[config.mk]
export PLATFORM = asap7
export DESIGN_NAME = encoder_8to3_scan
export DESIGN_NICKNAME = d
export VERILOG_FILES = /design/src/rtl/encoder_pkg.sv /design/src/rtl/lowest_bit_enc.sv /design/src/rtl/encoder_8to3_scan.sv
export SDC_FILE = /design/constraint.sdc
export NUM_CORES = 1
export LEC_CHECK = 0
export BUFFER_PORTS_ARGS = -buffer_cell BUFx4_ASAP7_75t_R
export CORE_ASPECT_RATIO = 1.2
export CORE_MARGIN = 1
export CORE_UTILIZATION = 53
export CORNER = TC
export CTS_BUF_LIST = BUFx8_ASAP7_75t_R BUFx16f_ASAP7_75t_R
export DETAILED_ROUTE_END_ITERATION = 16
export HOLD_SLACK_MARGIN = 3.0
export MAX_ROUTING_LAYER = M5
export PLACE_DENSITY = 0.85
export RECOVER_POWER = 25
export SLEW_MARGIN = 0
export SYNTH_ARGS = -nofsm -noshare
export SYNTH_HDL_FRONTEND = slang
export SYNTH_SLANG_ARGS = --single-unit
[constraint.sdc]
# times in ps, capacitances in fF
create_clock -name clk -period 240 [get_ports clk]
set_input_delay 12 -clock clk [delete_from_list [all_inputs] [get_ports clk]]
set_output_delay 12 -clock clk [all_outputs]
set_load 2 [all_outputs]
[src/rtl/encoder_pkg.sv]
// Shared constants, state type and reference helper for the sequential 8-to-3 encoder.
// The package constants N and W are the defaults for the encoder's parameters.
package encoder_pkg;

    parameter int unsigned N = 8;
    parameter int unsigned W = 3;

    typedef enum logic [0:0] {
        IDLE,
        SCAN
    } state_e;

    // Index of the lowest set bit; returns 0 for an all-zero vector.
    function automatic logic [W-1:0] lowest_set_index(input logic [N-1:0] vec);
        logic [W-1:0] idx;
        idx = '0;
        for (int i = int'(N) - 1; i >= 0; i--) begin
            if (vec[i]) begin
                idx = W'(i);
            end
        end
        return idx;
    endfunction

endpackage

[src/rtl/lowest_bit_enc.sv]
// Combinational priority encoder: index of the lowest set bit of vec_i,
// plus flags for "any bit set" and "exactly one bit set".
module lowest_bit_enc #(
    parameter int unsigned N = 8,
    parameter int unsigned W = 3
) (
    input  logic [N-1:0] vec_i,
    output logic [W-1:0] idx_o,
    output logic         found_o,
    output logic         single_o
);

    logic [N-1:0] rest;

    always_comb begin
        idx_o   = '0;
        found_o = 1'b0;
        // Walk from the top so the lowest set bit is the one that sticks.
        for (int i = int'(N) - 1; i >= 0; i--) begin
            if (vec_i[i]) begin
                idx_o   = W'(i);
                found_o = 1'b1;
            end
        end
    end

    // Clearing the lowest set bit leaves zero exactly when popcount is one.
    assign rest     = vec_i & (vec_i - 1'b1);
    assign single_o = found_o && (rest == '0);

endmodule

[src/rtl/encoder_8to3_scan.sv]
// Sequential 8-to-3 encoder: accepts a request vector and emits the index of
// every set bit, lowest first, one per output handshake, flagging the final one.
module encoder_8to3_scan
    import encoder_pkg::*;
#(
    parameter int unsigned N = encoder_pkg::N,
    parameter int unsigned W = encoder_pkg::W
) (
    input  logic         clk,
    input  logic         rst_n,
    input  logic         in_valid,
    output logic         in_ready,
    input  logic [N-1:0] d,
    output logic         out_valid,
    input  logic         out_ready,
    output logic [W-1:0] y,
    output logic         last,
    output logic         zero,
    output logic         busy
);

    state_e       state_q, state_d;
    logic [N-1:0] pending_q, pending_d;
    logic         zero_q, zero_d;

    logic [W-1:0] low_idx;
    logic         low_found;
    logic         low_single;

    logic         accept;
    logic         handshake;

    lowest_bit_enc #(
        .N (N),
        .W (W)
    ) u_lowest_bit_enc (
        .vec_i    (pending_q),
        .idx_o    (low_idx),
        .found_o  (low_found),
        .single_o (low_single)
    );

    assign in_ready  = (state_q == IDLE);
    assign out_valid = (state_q == SCAN);
    assign busy      = out_valid;
    assign zero      = zero_q;

    // Index outputs follow pending directly; forced to zero outside a scan.
    assign y    = (out_valid && low_found) ? low_idx : '0;
    assign last = out_valid && low_single;

    assign accept    = in_valid && in_ready;
    assign handshake = out_valid && out_ready;

    always_comb begin
        state_d   = state_q;
        pending_d = pending_q;
        zero_d    = 1'b0;

        unique case (state_q)
            IDLE: begin
                if (accept) begin
                    if (d != '0) begin
                        pending_d = d;
                        state_d   = SCAN;
                    end else begin
                        zero_d = 1'b1;
                    end
                end
            end
            SCAN: begin
                // New vectors on d are ignored here; in_ready is low.
                if (handshake) begin
                    pending_d = pending_q & (pending_q - 1'b1);
                    if (low_single) begin
                        state_d = IDLE;
                    end
                end
            end
            default: begin
                state_d   = IDLE;
                pending_d = '0;
            end
        endcase
    end

    always_ff @(posedge clk or negedge rst_n) begin
        if (!rst_n) begin
            state_q   <= IDLE;
            pending_q <= '0;
            zero_q    <= 1'b0;
        end else begin
            state_q   <= state_d;
            pending_q <= pending_d;
            zero_q    <= zero_d;
        end
    end

endmodule

# After elaboration in Yosys (flattened, before gate mapping)
# Cells that the tools add are included.
# totals
regBits,10
latch_bits,0
mem_bits_rw,0
rom_bits,0
input_bits,12
out_inout_bits,8
wordCells,46
mem_count,0
# op_classes
n_addsub,1
multipliers,0
div_mod_pow,0
n_lt_le_gt_ge,0
n_eq_ne,3
n_shift,0
n_mux,29
bitwise_logic,2
reduce_logical,8
# op_table
op,count
3-bit two-way mux,9
8-bit two-way mux,3
8-bit one-hot mux with 2 select lines,1
1-bit two-way mux,15
8-bit bitwise AND,1
8-bit zero test,1
8-bit nonzero test,1
"8-bit by 1-bit subtractor with 8-bit output, second input constant",1
"2-bit by 1-bit != test with 1-bit output, second input constant",3
1-bit logical AND,5
3-bit AND reduction,1
1-bit one-hot mux with 2 select lines,1
1-bit NOT,1

# Longest topological paths before layout
# Gate-level depths: netlist of the first run.
# logic_depth
depth_word,12
ltp_mapped,6
depth_no_buf,5

# Modules after synthesis
# Synthesis of the first run repeated with hierarchy kept, for this count alone.
# unflattened
hier_cells,86
area_unflattened_um2,11.052
# by_module_without_submodules
mod,instances,cells_each,area_per_inst_um2
encoder_8to3_scan,1,58,8.486
lowest_bit_enc,1,28,2.566

# Least setup slack after synthesis of the first run
# Ideal clock, no wire load.
# synth_timing
path_type,reg-to-reg
start,register state_q (netlist: busy)
end,register pending_q[6]
arrival_ps,231.7
path_slack_ps,-12.6
path_stages_with_launch,7
path_buffers,2
period_less_slack_ps,252.6
path_cell_list,DFFASRHQNx1 -> BUFx2 -> OA211x2 -> AO21x1 -> BUFx6f -> OAI21x1 -> AO32x2
# synth_via
elab_chain_len,4
word_cells_on_any_way,8
classes_between,eq/ne (3); mux (1); bitwise (1); reduce/logical (3)
# synth_lines
item,line,source
start: declaration,encoder_8to3_scan.sv:22,"state_e state_q, state_d;"
start signal: assignment,encoder_8to3_scan.sv:93,state_q <= state_d;
1-bit NOT,n/a,
1-bit logical AND,encoder_8to3_scan.sv:52,assign accept = in_valid && in_ready;
2-bit by 1-bit != test with 1-bit output (no line),n/a,
3-bit AND reduction (no line),n/a,
end signal: assignment,encoder_8to3_scan.sv:94,pending_q <= pending_d;
end: declaration,encoder_8to3_scan.sv:23,"logic [N-1:0] pending_q, pending_d;"
# Several ways; a longest one is shown, not always the timed one.
# A chain may end at the register's enable or synchronous reset.

# Worst setup path after layout of the first run
# layout_timing
start,register pending_q[5]
end,output last
# layout_via
elab_chain_len,8
word_cells_on_any_way,11
classes_between,add/sub (1); mux (6); bitwise (1); reduce/logical (3)
# layout_lines
item,line,source
"parallel branches: the longest is 6 deep, another holds 8-bit by 1-bit subtractor with 8-bit output",n/a,
1-bit logical AND *,lowest_bit_enc.sv:29,assign single_o = found_o && (rest == '0);
1-bit logical AND *,encoder_8to3_scan.sv:50,assign last = out_valid && low_single;
end: declaration,encoder_8to3_scan.sv:17,"output logic last,"
# Mark *: on every way between the ends.

==> results of run 1 <==
area by class of cell:
class,count,area [µm²]
clock buffer,4,0.700
tap,34,0.991
tie,10,0.437
fill,63,1.95
timing repair buffer,47,4.49
sequential,10,3.79
inverter,10,0.467
multi-input combinational,54,5.76
through the flow:
stage	instance area [µm²]	std cells	power, mW	setup slack (ps)	setup TNS (ps)
2_1_floorplan	11.1	93	0.318	-5.64	-30.8
3_3_place_gp	14.4	151	0.403	-3.97	-12.1
3_5_place_dp	14.4	151	0.407	-7.02	-29.2
4_1_cts	16.6	169	0.533	-30.3	-54.4
5_1_grt	16.6	169	0.561	-38.8	-71.0
6_report	16.6	169	0.547	-36.0	-57.9
how the worst min path moves through the flow:
stage / to / depth (start not counted)
after floorplan: busy / 0
after global placement: pending_q[2] / 1
after detailed placement: pending_q[0] / 1
after CTS: zero / 2
after global routing: zero / 2
final: zero / 2
per-layer routing:
metal  track usage [%]  vias up  share of wire (%)
M3                20.4       88                 55
M5                3.56        0                3.4
M1                   -      390                  -
M4                2.00       10                 12
M7                   -        -                  0
M2                18.8      553                 29
M6                   -        0                  0
state kept, by name (all words and copies together) (netlist names):
register   cells
pending_q      8
zero           1
busy           1
timing repair:
action                                  in CTS  in global routing
cloned                                       0                  0
resized for setup                           11                  2
setup buffers                               10                  1
hold buffers                                 4                  0
endpoints found under the setup margin      11                  4
hold endpoints to repair                    12                  0
pin swaps                                    6                  5
cell usage after synthesis, drive strengths merged:
| cell | number |
|---|---|
| NOR2 | 1 |
| OR4 | 2 |
| MAJ | 1 |
| AO32 | 6 |
| TIEHI | 1 |
| AO21 | 10 |
| AND5 | 1 |
| INV | 10 |
| AOI21 | 2 |
| AND4 | 1 |
| AND2 | 4 |
| OA21 | 2 |
| AO22 | 2 |
| BUF | 9 |
| OAI21 | 8 |
| NAND2 | 4 |
| AND3 | 7 |
| DFFASRHQN | 10 |
| OA211 | 3 |
cell families after synthesis:
family	count (synthesis)	share of synthesized area, %
compound gates	33	34.3
buf+inv	19	11.2
simple gates	20	17.2
flops	10	35.6
fa+ha+maj	1	1.23
other cells	1	0.410
power groups by stage:
stage	clock (mW)	combinational [mW]	sequential [mW]
detailed placement	0	0.321	0.0860
CTS	0.0746	0.375	0.0837
global route	0.0767	0.398	0.0862
finish	0.0754	0.386	0.0850
global placement	0	0.318	0.0856
floorplan	0	0.235	0.0826
worst max-delay path, stage by stage, from the launching register on:
cell         delay (ps)
DFFASRHQNx1          75
BUFx3                30
AO21x1               21
OA211x2              38
AND2x2               21
AND3x1               16
BUFx4f               19
==> impl_metrics.toml, run 1 <==
[outcome]
status = "complete, but fails checks"
failed_checks = "setup timing"

[timing]
timing.final.ws_setup_ps = -36.0
rsz0062_at_grt = "true"
finalSetupViolCount = 3
fmax_ghz = 3.62
finalCritPeriodShare_pct = 115
period_minus_slack_ps = 276
final_max_slew_viol_count = 0
skew_ps = 1.15
max_slew_margin_pct = 69.8
hold_viol = 0
whs_ps = 3.45
worstMarginPinSlew_ps = 96.7

[detailed_routing]
vias_per_cell = 6.16
wl_um = 298
wl_per_cell_um = 1.76
firstDrtPassIters = 4
drc_errors = 0
route.m4.wl_um = 36
detail-route-antenna-nets = 0
wl_m3_um = 165
drt-m2-wl_um = 85
drtIter0Drc = 17
dr_total_vias = 1041

[die]
die_h_um = 6.91
ios = 20
fp-row-count = 17
core-area_um2 = 18.6
die_area_um2 = 42.1
die_x_um = 6.09
start_util_pct = 57.3

[setup_path]
r2r_start = "pending_q[4]"
crit_end = "last"
worst-r2r-cell-count = 6
r2r_slack_ps = 2
worstReg2RegEnd = "busy"
crit_path_start = "pending_q[5]"
critPathMaxFanout = 4
path_class = "reg -> out"
end_kind = "output port"
crit_required_ps = 228
start_kind = "flop"
cp_data_arrival_time_ps = 264

[placed_design]
port_buffers = 19
dpl.hpwl_um = 194
place_congestion = 0.573

[logic_synthesis]
synth_cell_types = 22
yosys-top-cells-area = "DFFASRHQNx1 (36%), OAI21x1 (8.8%), AO21x1 (8.2%)"
synth_warnings = 1
syn_avg_cell_area_um2 = 0.127
netlist.area_leader.share_pct = 35.6
syn_inst = 84
synth-seq-cells = 10
yosysSeqAreaShare_pct = 35.6
syn_area_um2 = 10.7
synth_top_cell_by_area = "DFFASRHQNx1"

[cts]
clock_path_buffers = 2
clock_latency_ps = 42
htreeDepth = 1
root_buffer = "BUFx8"
cts_tree = "built"
clk_pin_slew_worst_paths_ps = 12
cts_buffers = 3
cts.sinks = 10

[flow_run]
drv_cap = 0

[cells_and_area]
final_common_cell = "BUFx3"
synthToLayoutAreaGrowth_pct = 56.1
drive_gt1_share_pct = 53.3
fin_nets = 148
diodes = 0
finish.utilization_pct = 89.5
layout_common_cells = "BUFx3 (22), BUFx4 (16), AO21x1 (10), DFFASRHQNx1 (10), TIEHIx1 (10)"

[pwr]
combPwrFrac_pct = 70.7
peakVddDrop_uv = 10600
p_seq_share_pct = 15.5
switching_power_mw = 0.205
clkPwrFrac_pct = 13.8
p_leak_nw = 14.4
swShare_pct = 37.5
cellPowerDensity_mw_per_mm2 = 32900
p_int_mw = 0.342

[global_routing]
grt_overflow = 0
track_usage_pct = 12.1
grt_pass1_vias = 1019
grt_max_degree = 17
grt_first_pass_wirelength_um = 482

[min_path]
worstHoldPathType = "in -> reg"
hp-start = "in_valid"
(Power assumes the default switching activity.)
==> run 2, diff against run 1 <==
CORE_ASPECT_RATIO = unset   (was 1.2)
==> run 2 against run 1 <==
  * The flow still finishes with violations (setup timing)
  * Sequential share of layout area grew 0.62 points
  * Final area shrank 2.6%
  * Combinational power fell by 4%
  * Sequential power rose by 4.5%
  * Critical path depth did not move
  * Non-clock buffer count is 3 lower
  * Largest cell class unchanged
  * Worst setup slack got worse by 2.1 ps
==> impl_metrics.toml, run 2 (synthesized netlist as in run 1, its figures left out) <==
[setup_path]
cp_data_arrival_time_ps = 266
crit_required_ps = 228
end_kind = "output port"
cp_slowest_cell = "DFFASRHQNx1"
path_common_cell = "AND2x2"
critPathMaxFanout = 5
start_kind = "flop"
path_cells = "AND2x2 -> NAND2x1 -> OA211x2 -> AND2x2 -> AND3x1 -> BUFx4f"
cpPeakStageDelay_ps = 73
crit_buf_inv = 1
crit_family = "simple AND/OR/NAND/NOR gates"
path_class = "reg -> out"

[timing]
period_minus_slack_ps = 278
worstMarginPinSlew_ps = 96.6
final.setup.tns_ps = -99.3
timing.final.ws_setup_ps = -38.1
rsz0062_at_grt = "true"
max_slew_margin_pct = 69.8
hold_viol = 0
fmax_ghz = 3.60
finalCritPeriodShare_pct = 116
final_max_slew_viol_count = 0
finalSetupViolCount = 4
skew_ps = 0.925

[cts]
root_buffer = "BUFx8"
clock_latency_ps = 42
cts_buffers = 3
cts.sinks = 10
clock_path_buffers = 2
htreeDepth = 1
cts_tree = "built"
clk_pin_slew_worst_paths_ps = 11

[pwr]
combPwrFrac_pct = 69.3
p_int_mw = 0.339
p_leak_nw = 13.7
cellPowerDensity_mw_per_mm2 = 32900
clkPwrFrac_pct = 14.0
switching_power_mw = 0.194
p_seq_share_pct = 16.7
peakVddDrop_uv = 11500
swShare_pct = 36.4

[die]
die_area_um2 = 42.0
ios = 20
fp-row-count = 16
die_x_um = 6.48
start_util_pct = 55.7
core-area_um2 = 19.1
die_h_um = 6.48

[detailed_routing]
dr_total_vias = 955
wl_per_cell_um = 1.48
drc_errors = 0
drtIter0Drc = 65
wl_um = 243
detail-route-antenna-nets = 0
vias_per_cell = 5.82
firstDrtPassIters = 2

[min_path]
worstHoldPathType = "in -> reg"

[cells_and_area]
diodes = 0
drive_gt1_share_pct = 50.8
fin_nets = 145
largest_reg_flops = 8
final_common_cell = "BUFx3"
fillers = 93
top_register = "pending_q"
layout_common_cells = "BUFx3 (19), BUFx4 (15)"
synthToLayoutAreaGrowth_pct = 52.0
design_area_um2 = 16.2
multi_input_area_um2 = 5.70
final_cells = 164
seqCellArea_um2 = 3.79

[outcome]
failed_checks = "setup timing"
status = "complete, but fails checks"

[placed_design]
dpl_cell_area_um2 = 14.4
port_buffers = 19
place_congestion = 0.534
placedCellCount = 149
dpl.hpwl_um = 185
dp_slack_ps = -1.14

[global_routing]
grt_pass1_vias = 925
grt_first_pass_wirelength_um = 404
grt_overflow = 0
track_usage_pct = 10.0
grt_max_degree = 17

[flow_run]
drv_cap = 0
==> run 2: power by group through the flow <==
stage / clock [mW] / combinational (mW) / sequential (mW)
after floorplan: 0 / 0.235 / 0.0826
after global placement: 0 / 0.315 / 0.0911
after detailed placement: 0 / 0.319 / 0.0916
after CTS: 0.0753 / 0.352 / 0.0889
after global routing: 0.0778 / 0.385 / 0.0901
final: 0.0749 / 0.370 / 0.0888
==> run 2: timing repair <==
action | CTS | global route
endpoints found under the setup margin | 3 | 6
resized for setup | 6 | 3
hold endpoints to repair | 14 | 0
pin swaps | 6 | 7
setup buffers | 3 | 4
hold buffers | 5 | 0
cloned | 0 | 0
==> run 2: final cells by class <==
type,instances,area share [%]
Multi-Input combinational cell,54,35.2
Timing Repair Buffer,44,25.9
Sequential cell,10,23.4
Tap cell,32,5.76
Clock buffer,4,4.32
Inverter,10,2.70
Tie cell,10,2.70
==> run 2: metrics by stage <==
step | hold WS [ps] | power, mW | util, %
floorplan | -9.16 | 0.318 | -
global placement | 15.3 | 0.406 | 75.2
detailed placement | 15.4 | 0.411 | 75.2
CTS | 6.53 | 0.516 | 82.9
global route | 6.09 | 0.553 | 84.7
finish | 6.70 | 0.533 | 84.7
==> run 2: worst paths after layout <==
kind                         startpoint           end  slack [ps]  cells past startpoint
setup / recovery           pending_q[5]          last         -38                      6
hold / removal                     d[3]  pending_q[3]           7                      2
setup reg to reg           pending_q[0]  pending_q[7]           2                      6
hold reg to reg            pending_q[3]  pending_q[3]          89                      2
max in group asynchronous         rst_n  pending_q[2]         220                      3
min in group asynchronous         rst_n  pending_q[4]           9                      3
==> run 2: worst register-to-register path, stage delays in order, from the launching register on <==
cell         delay (ps)
DFFASRHQNx1          71
AND4x2               48
BUFx3                23
BUFx6f               17
AND3x1               25
OAI21x1              10
AO32x2               39
==> run 2: routing by layer <==
metal | track usage (%) | share of wire [%] | wire [µm]
M2 | 15.1 | 36 | 87
M3 | 16.5 | 50 | 121
M4 | 2.30 | 9.5 | 23
M5 | 3.59 | 4.5 | 11
M6 | - | 0 | 0
M7 | - | 0 | 0
==> run 3, diff against run 2 <==
BUFFER_PORTS_ARGS = -buffer_cell BUFx3_ASAP7_75t_R   (was -buffer_cell BUFx4_ASAP7_75t_R)
MAX_ROUTING_LAYER = unset   (was M5)
==> run 3 against run 2 <==
  * The run still ends with setup timing unresolved
  * Count of clock-buffer cells in the layout unchanged
  * Critical path depth stayed put
  * Final area up 2.0%
  * Sequential power is 0.8% lower
  * Worst setup slack gained 4.7 ps
  * Power rose by 0.42%
  * Core utilization up 1.7 points
  * Via count rose by 14%
  * Global-route usage is 0.77 points lower
  * Sequential cell count did not move
  * Largest cell class unchanged
==> impl_metrics.toml, run 3 (synthesized netlist as in run 1, its figures left out) <==
[placed_design]
dpl.hpwl_um = 189
dpl_cell_area_um2 = 13.9
port_buffers = 19
place_congestion = 0.491

[cells_and_area]
top_register = "pending_q"
diodes = 0
multi_input_area_um2 = 5.77
largest_reg_flops = 8
final_common_cell = "BUFx3"
design_area_um2 = 16.5
drive_gt1_share_pct = 54.0
fin_nets = 152
synthToLayoutAreaGrowth_pct = 55.0
seqCellArea_um2 = 3.79
fillers = 83
layout_common_cells = "BUFx3 (35), BUFx2 (13), INVx1 (10), DFFASRHQNx1 (10), TIEHIx1 (10)"
finish.utilization_pct = 86.4

[die]
core-area_um2 = 19.1
fp-row-count = 16
die_area_um2 = 42.0
start_util_pct = 55.7
die_h_um = 6.48
die_x_um = 6.48
ios = 20

[setup_path]
cpPeakStageDelay_ps = 70
path_class = "reg -> out"
crit_required_ps = 228
cp_slowest_cell = "DFFASRHQNx1"
cp_data_arrival_time_ps = 261
end_kind = "output port"
critPathMaxFanout = 5
worst-r2r-cell-count = 6
start_kind = "flop"
path_cells = "AND4x2 -> AND2x4 -> AO21x1 -> AND2x2 -> AND3x1 -> BUFx3"

[timing]
skew_ps = 0.941
max_slew_margin_pct = 81.6
fmax_ghz = 3.66
worstMarginPinSlew_ps = 58.9
rsz0062_at_grt = "true"
timing.final.ws_setup_ps = -33.4
hold_viol = 0
finalCritPeriodShare_pct = 114
final_max_slew_viol_count = 0
finalSetupViolCount = 4
period_minus_slack_ps = 273

[outcome]
status = "complete, but fails checks"
failed_checks = "setup timing"

[detailed_routing]
drtIter0Drc = 33
detail-route-antenna-nets = 0
wl_per_cell_um = 1.77
route.m4.wl_um = 37
drc_errors = 0
drt-m2-wl_um = 86
wl_m3_um = 160
firstDrtPassIters = 4
wl_um = 302
dr_total_vias = 1084
vias_per_cell = 6.34
routed.top_layer = "M5"

[global_routing]
grt_pass1_vias = 1027
grt_first_pass_wirelength_um = 477
grt_max_degree = 17
track_usage_pct = 9.26
grt_overflow = 0

[pwr]
power_mw = 0.536
cellPowerDensity_mw_per_mm2 = 32400
p_leak_nw = 13.9
peakVddDrop_uv = 12600

[flow_run]
drv_cap = 0

[cts]
clock_latency_ps = 42
cts_buffers = 3
cts_tree = "built"
clk_pin_slew_worst_paths_ps = 11
root_buffer = "BUFx8"
cts.sinks = 10
clock_path_buffers = 2
htreeDepth = 1

[min_path]
min_path_cells = 3
worstHoldPathType = "in -> reg"
==> run 3: what timing repair did <==
| item | 4_1_cts | 5_1_grt |
|---|---|---|
| endpoints found under the setup margin | 5 | 10 |
| hold buffers | 12 | 0 |
| pin swaps | 5 | 2 |
| resized for setup | 1 | 5 |
| setup buffers | 7 | 2 |
| hold endpoints to repair | 20 | 0 |
| gates cloned | 0 | 0 |
==> run 3: final cells by class <==
type,instances,share of cell area (%)
Tap cell,32,5.65
Clock buffer,4,4.24
Tie cell,10,2.65
Sequential cell,10,22.9
Inverter,10,2.65
Timing Repair Buffer,51,26.9
Multi-Input combinational cell,54,35.0
==> run 3: worst paths after layout <==
kind / startpoint / endpoint / slack, ps
setup / recovery: pending_q[0] / last / -33
hold / removal: d[1] / pending_q[1] / 9
setup reg to reg: pending_q[0] / pending_q[7] / 5
hold reg to reg: pending_q[1] / pending_q[1] / 96
max in group asynchronous: rst_n / zero / 208
min in group asynchronous: rst_n / pending_q[5] / 19
==> run 3: stage by stage <==
step	TNS [ps]	std cells	setup slack (ps)	hold WS, ps
2_1_floorplan	-30.8	93	-5.64	-9.16
3_3_place_gp	0	146	4.24	9.81
3_5_place_dp	-0.0765	146	-0.0765	10.0
4_1_cts	-46.8	169	-32.1	8.77
5_1_grt	-84.1	171	-37.8	8.48
6_report	-67.3	171	-33.4	8.93
==> run 3: layer usage <==
layer | vias to the layer above | track usage [%]
M2 | 559 | 16.7
M6 | 0 | 0
M4 | 16 | 2.90
M3 | 111 | 20.9
M5 | 0 | 4.41
M7 | - | 0
M1 | 398 | -
==> run 3: where the power goes <==
group	internal, mW	switching, mW	leakage (nW)
clock	0.0561	0.0188	0.955
combinational	0.213	0.159	11.4
sequential	0.0669	0.0211	1.59
==> run 3: critical path, delay by kind of cell, from the launching register on <==
family / cells / cell delay [ps]
simple gates: 4 / 112
compound gates: 1 / 18
buf+inv: 1 / 19
flops: 1 / 70
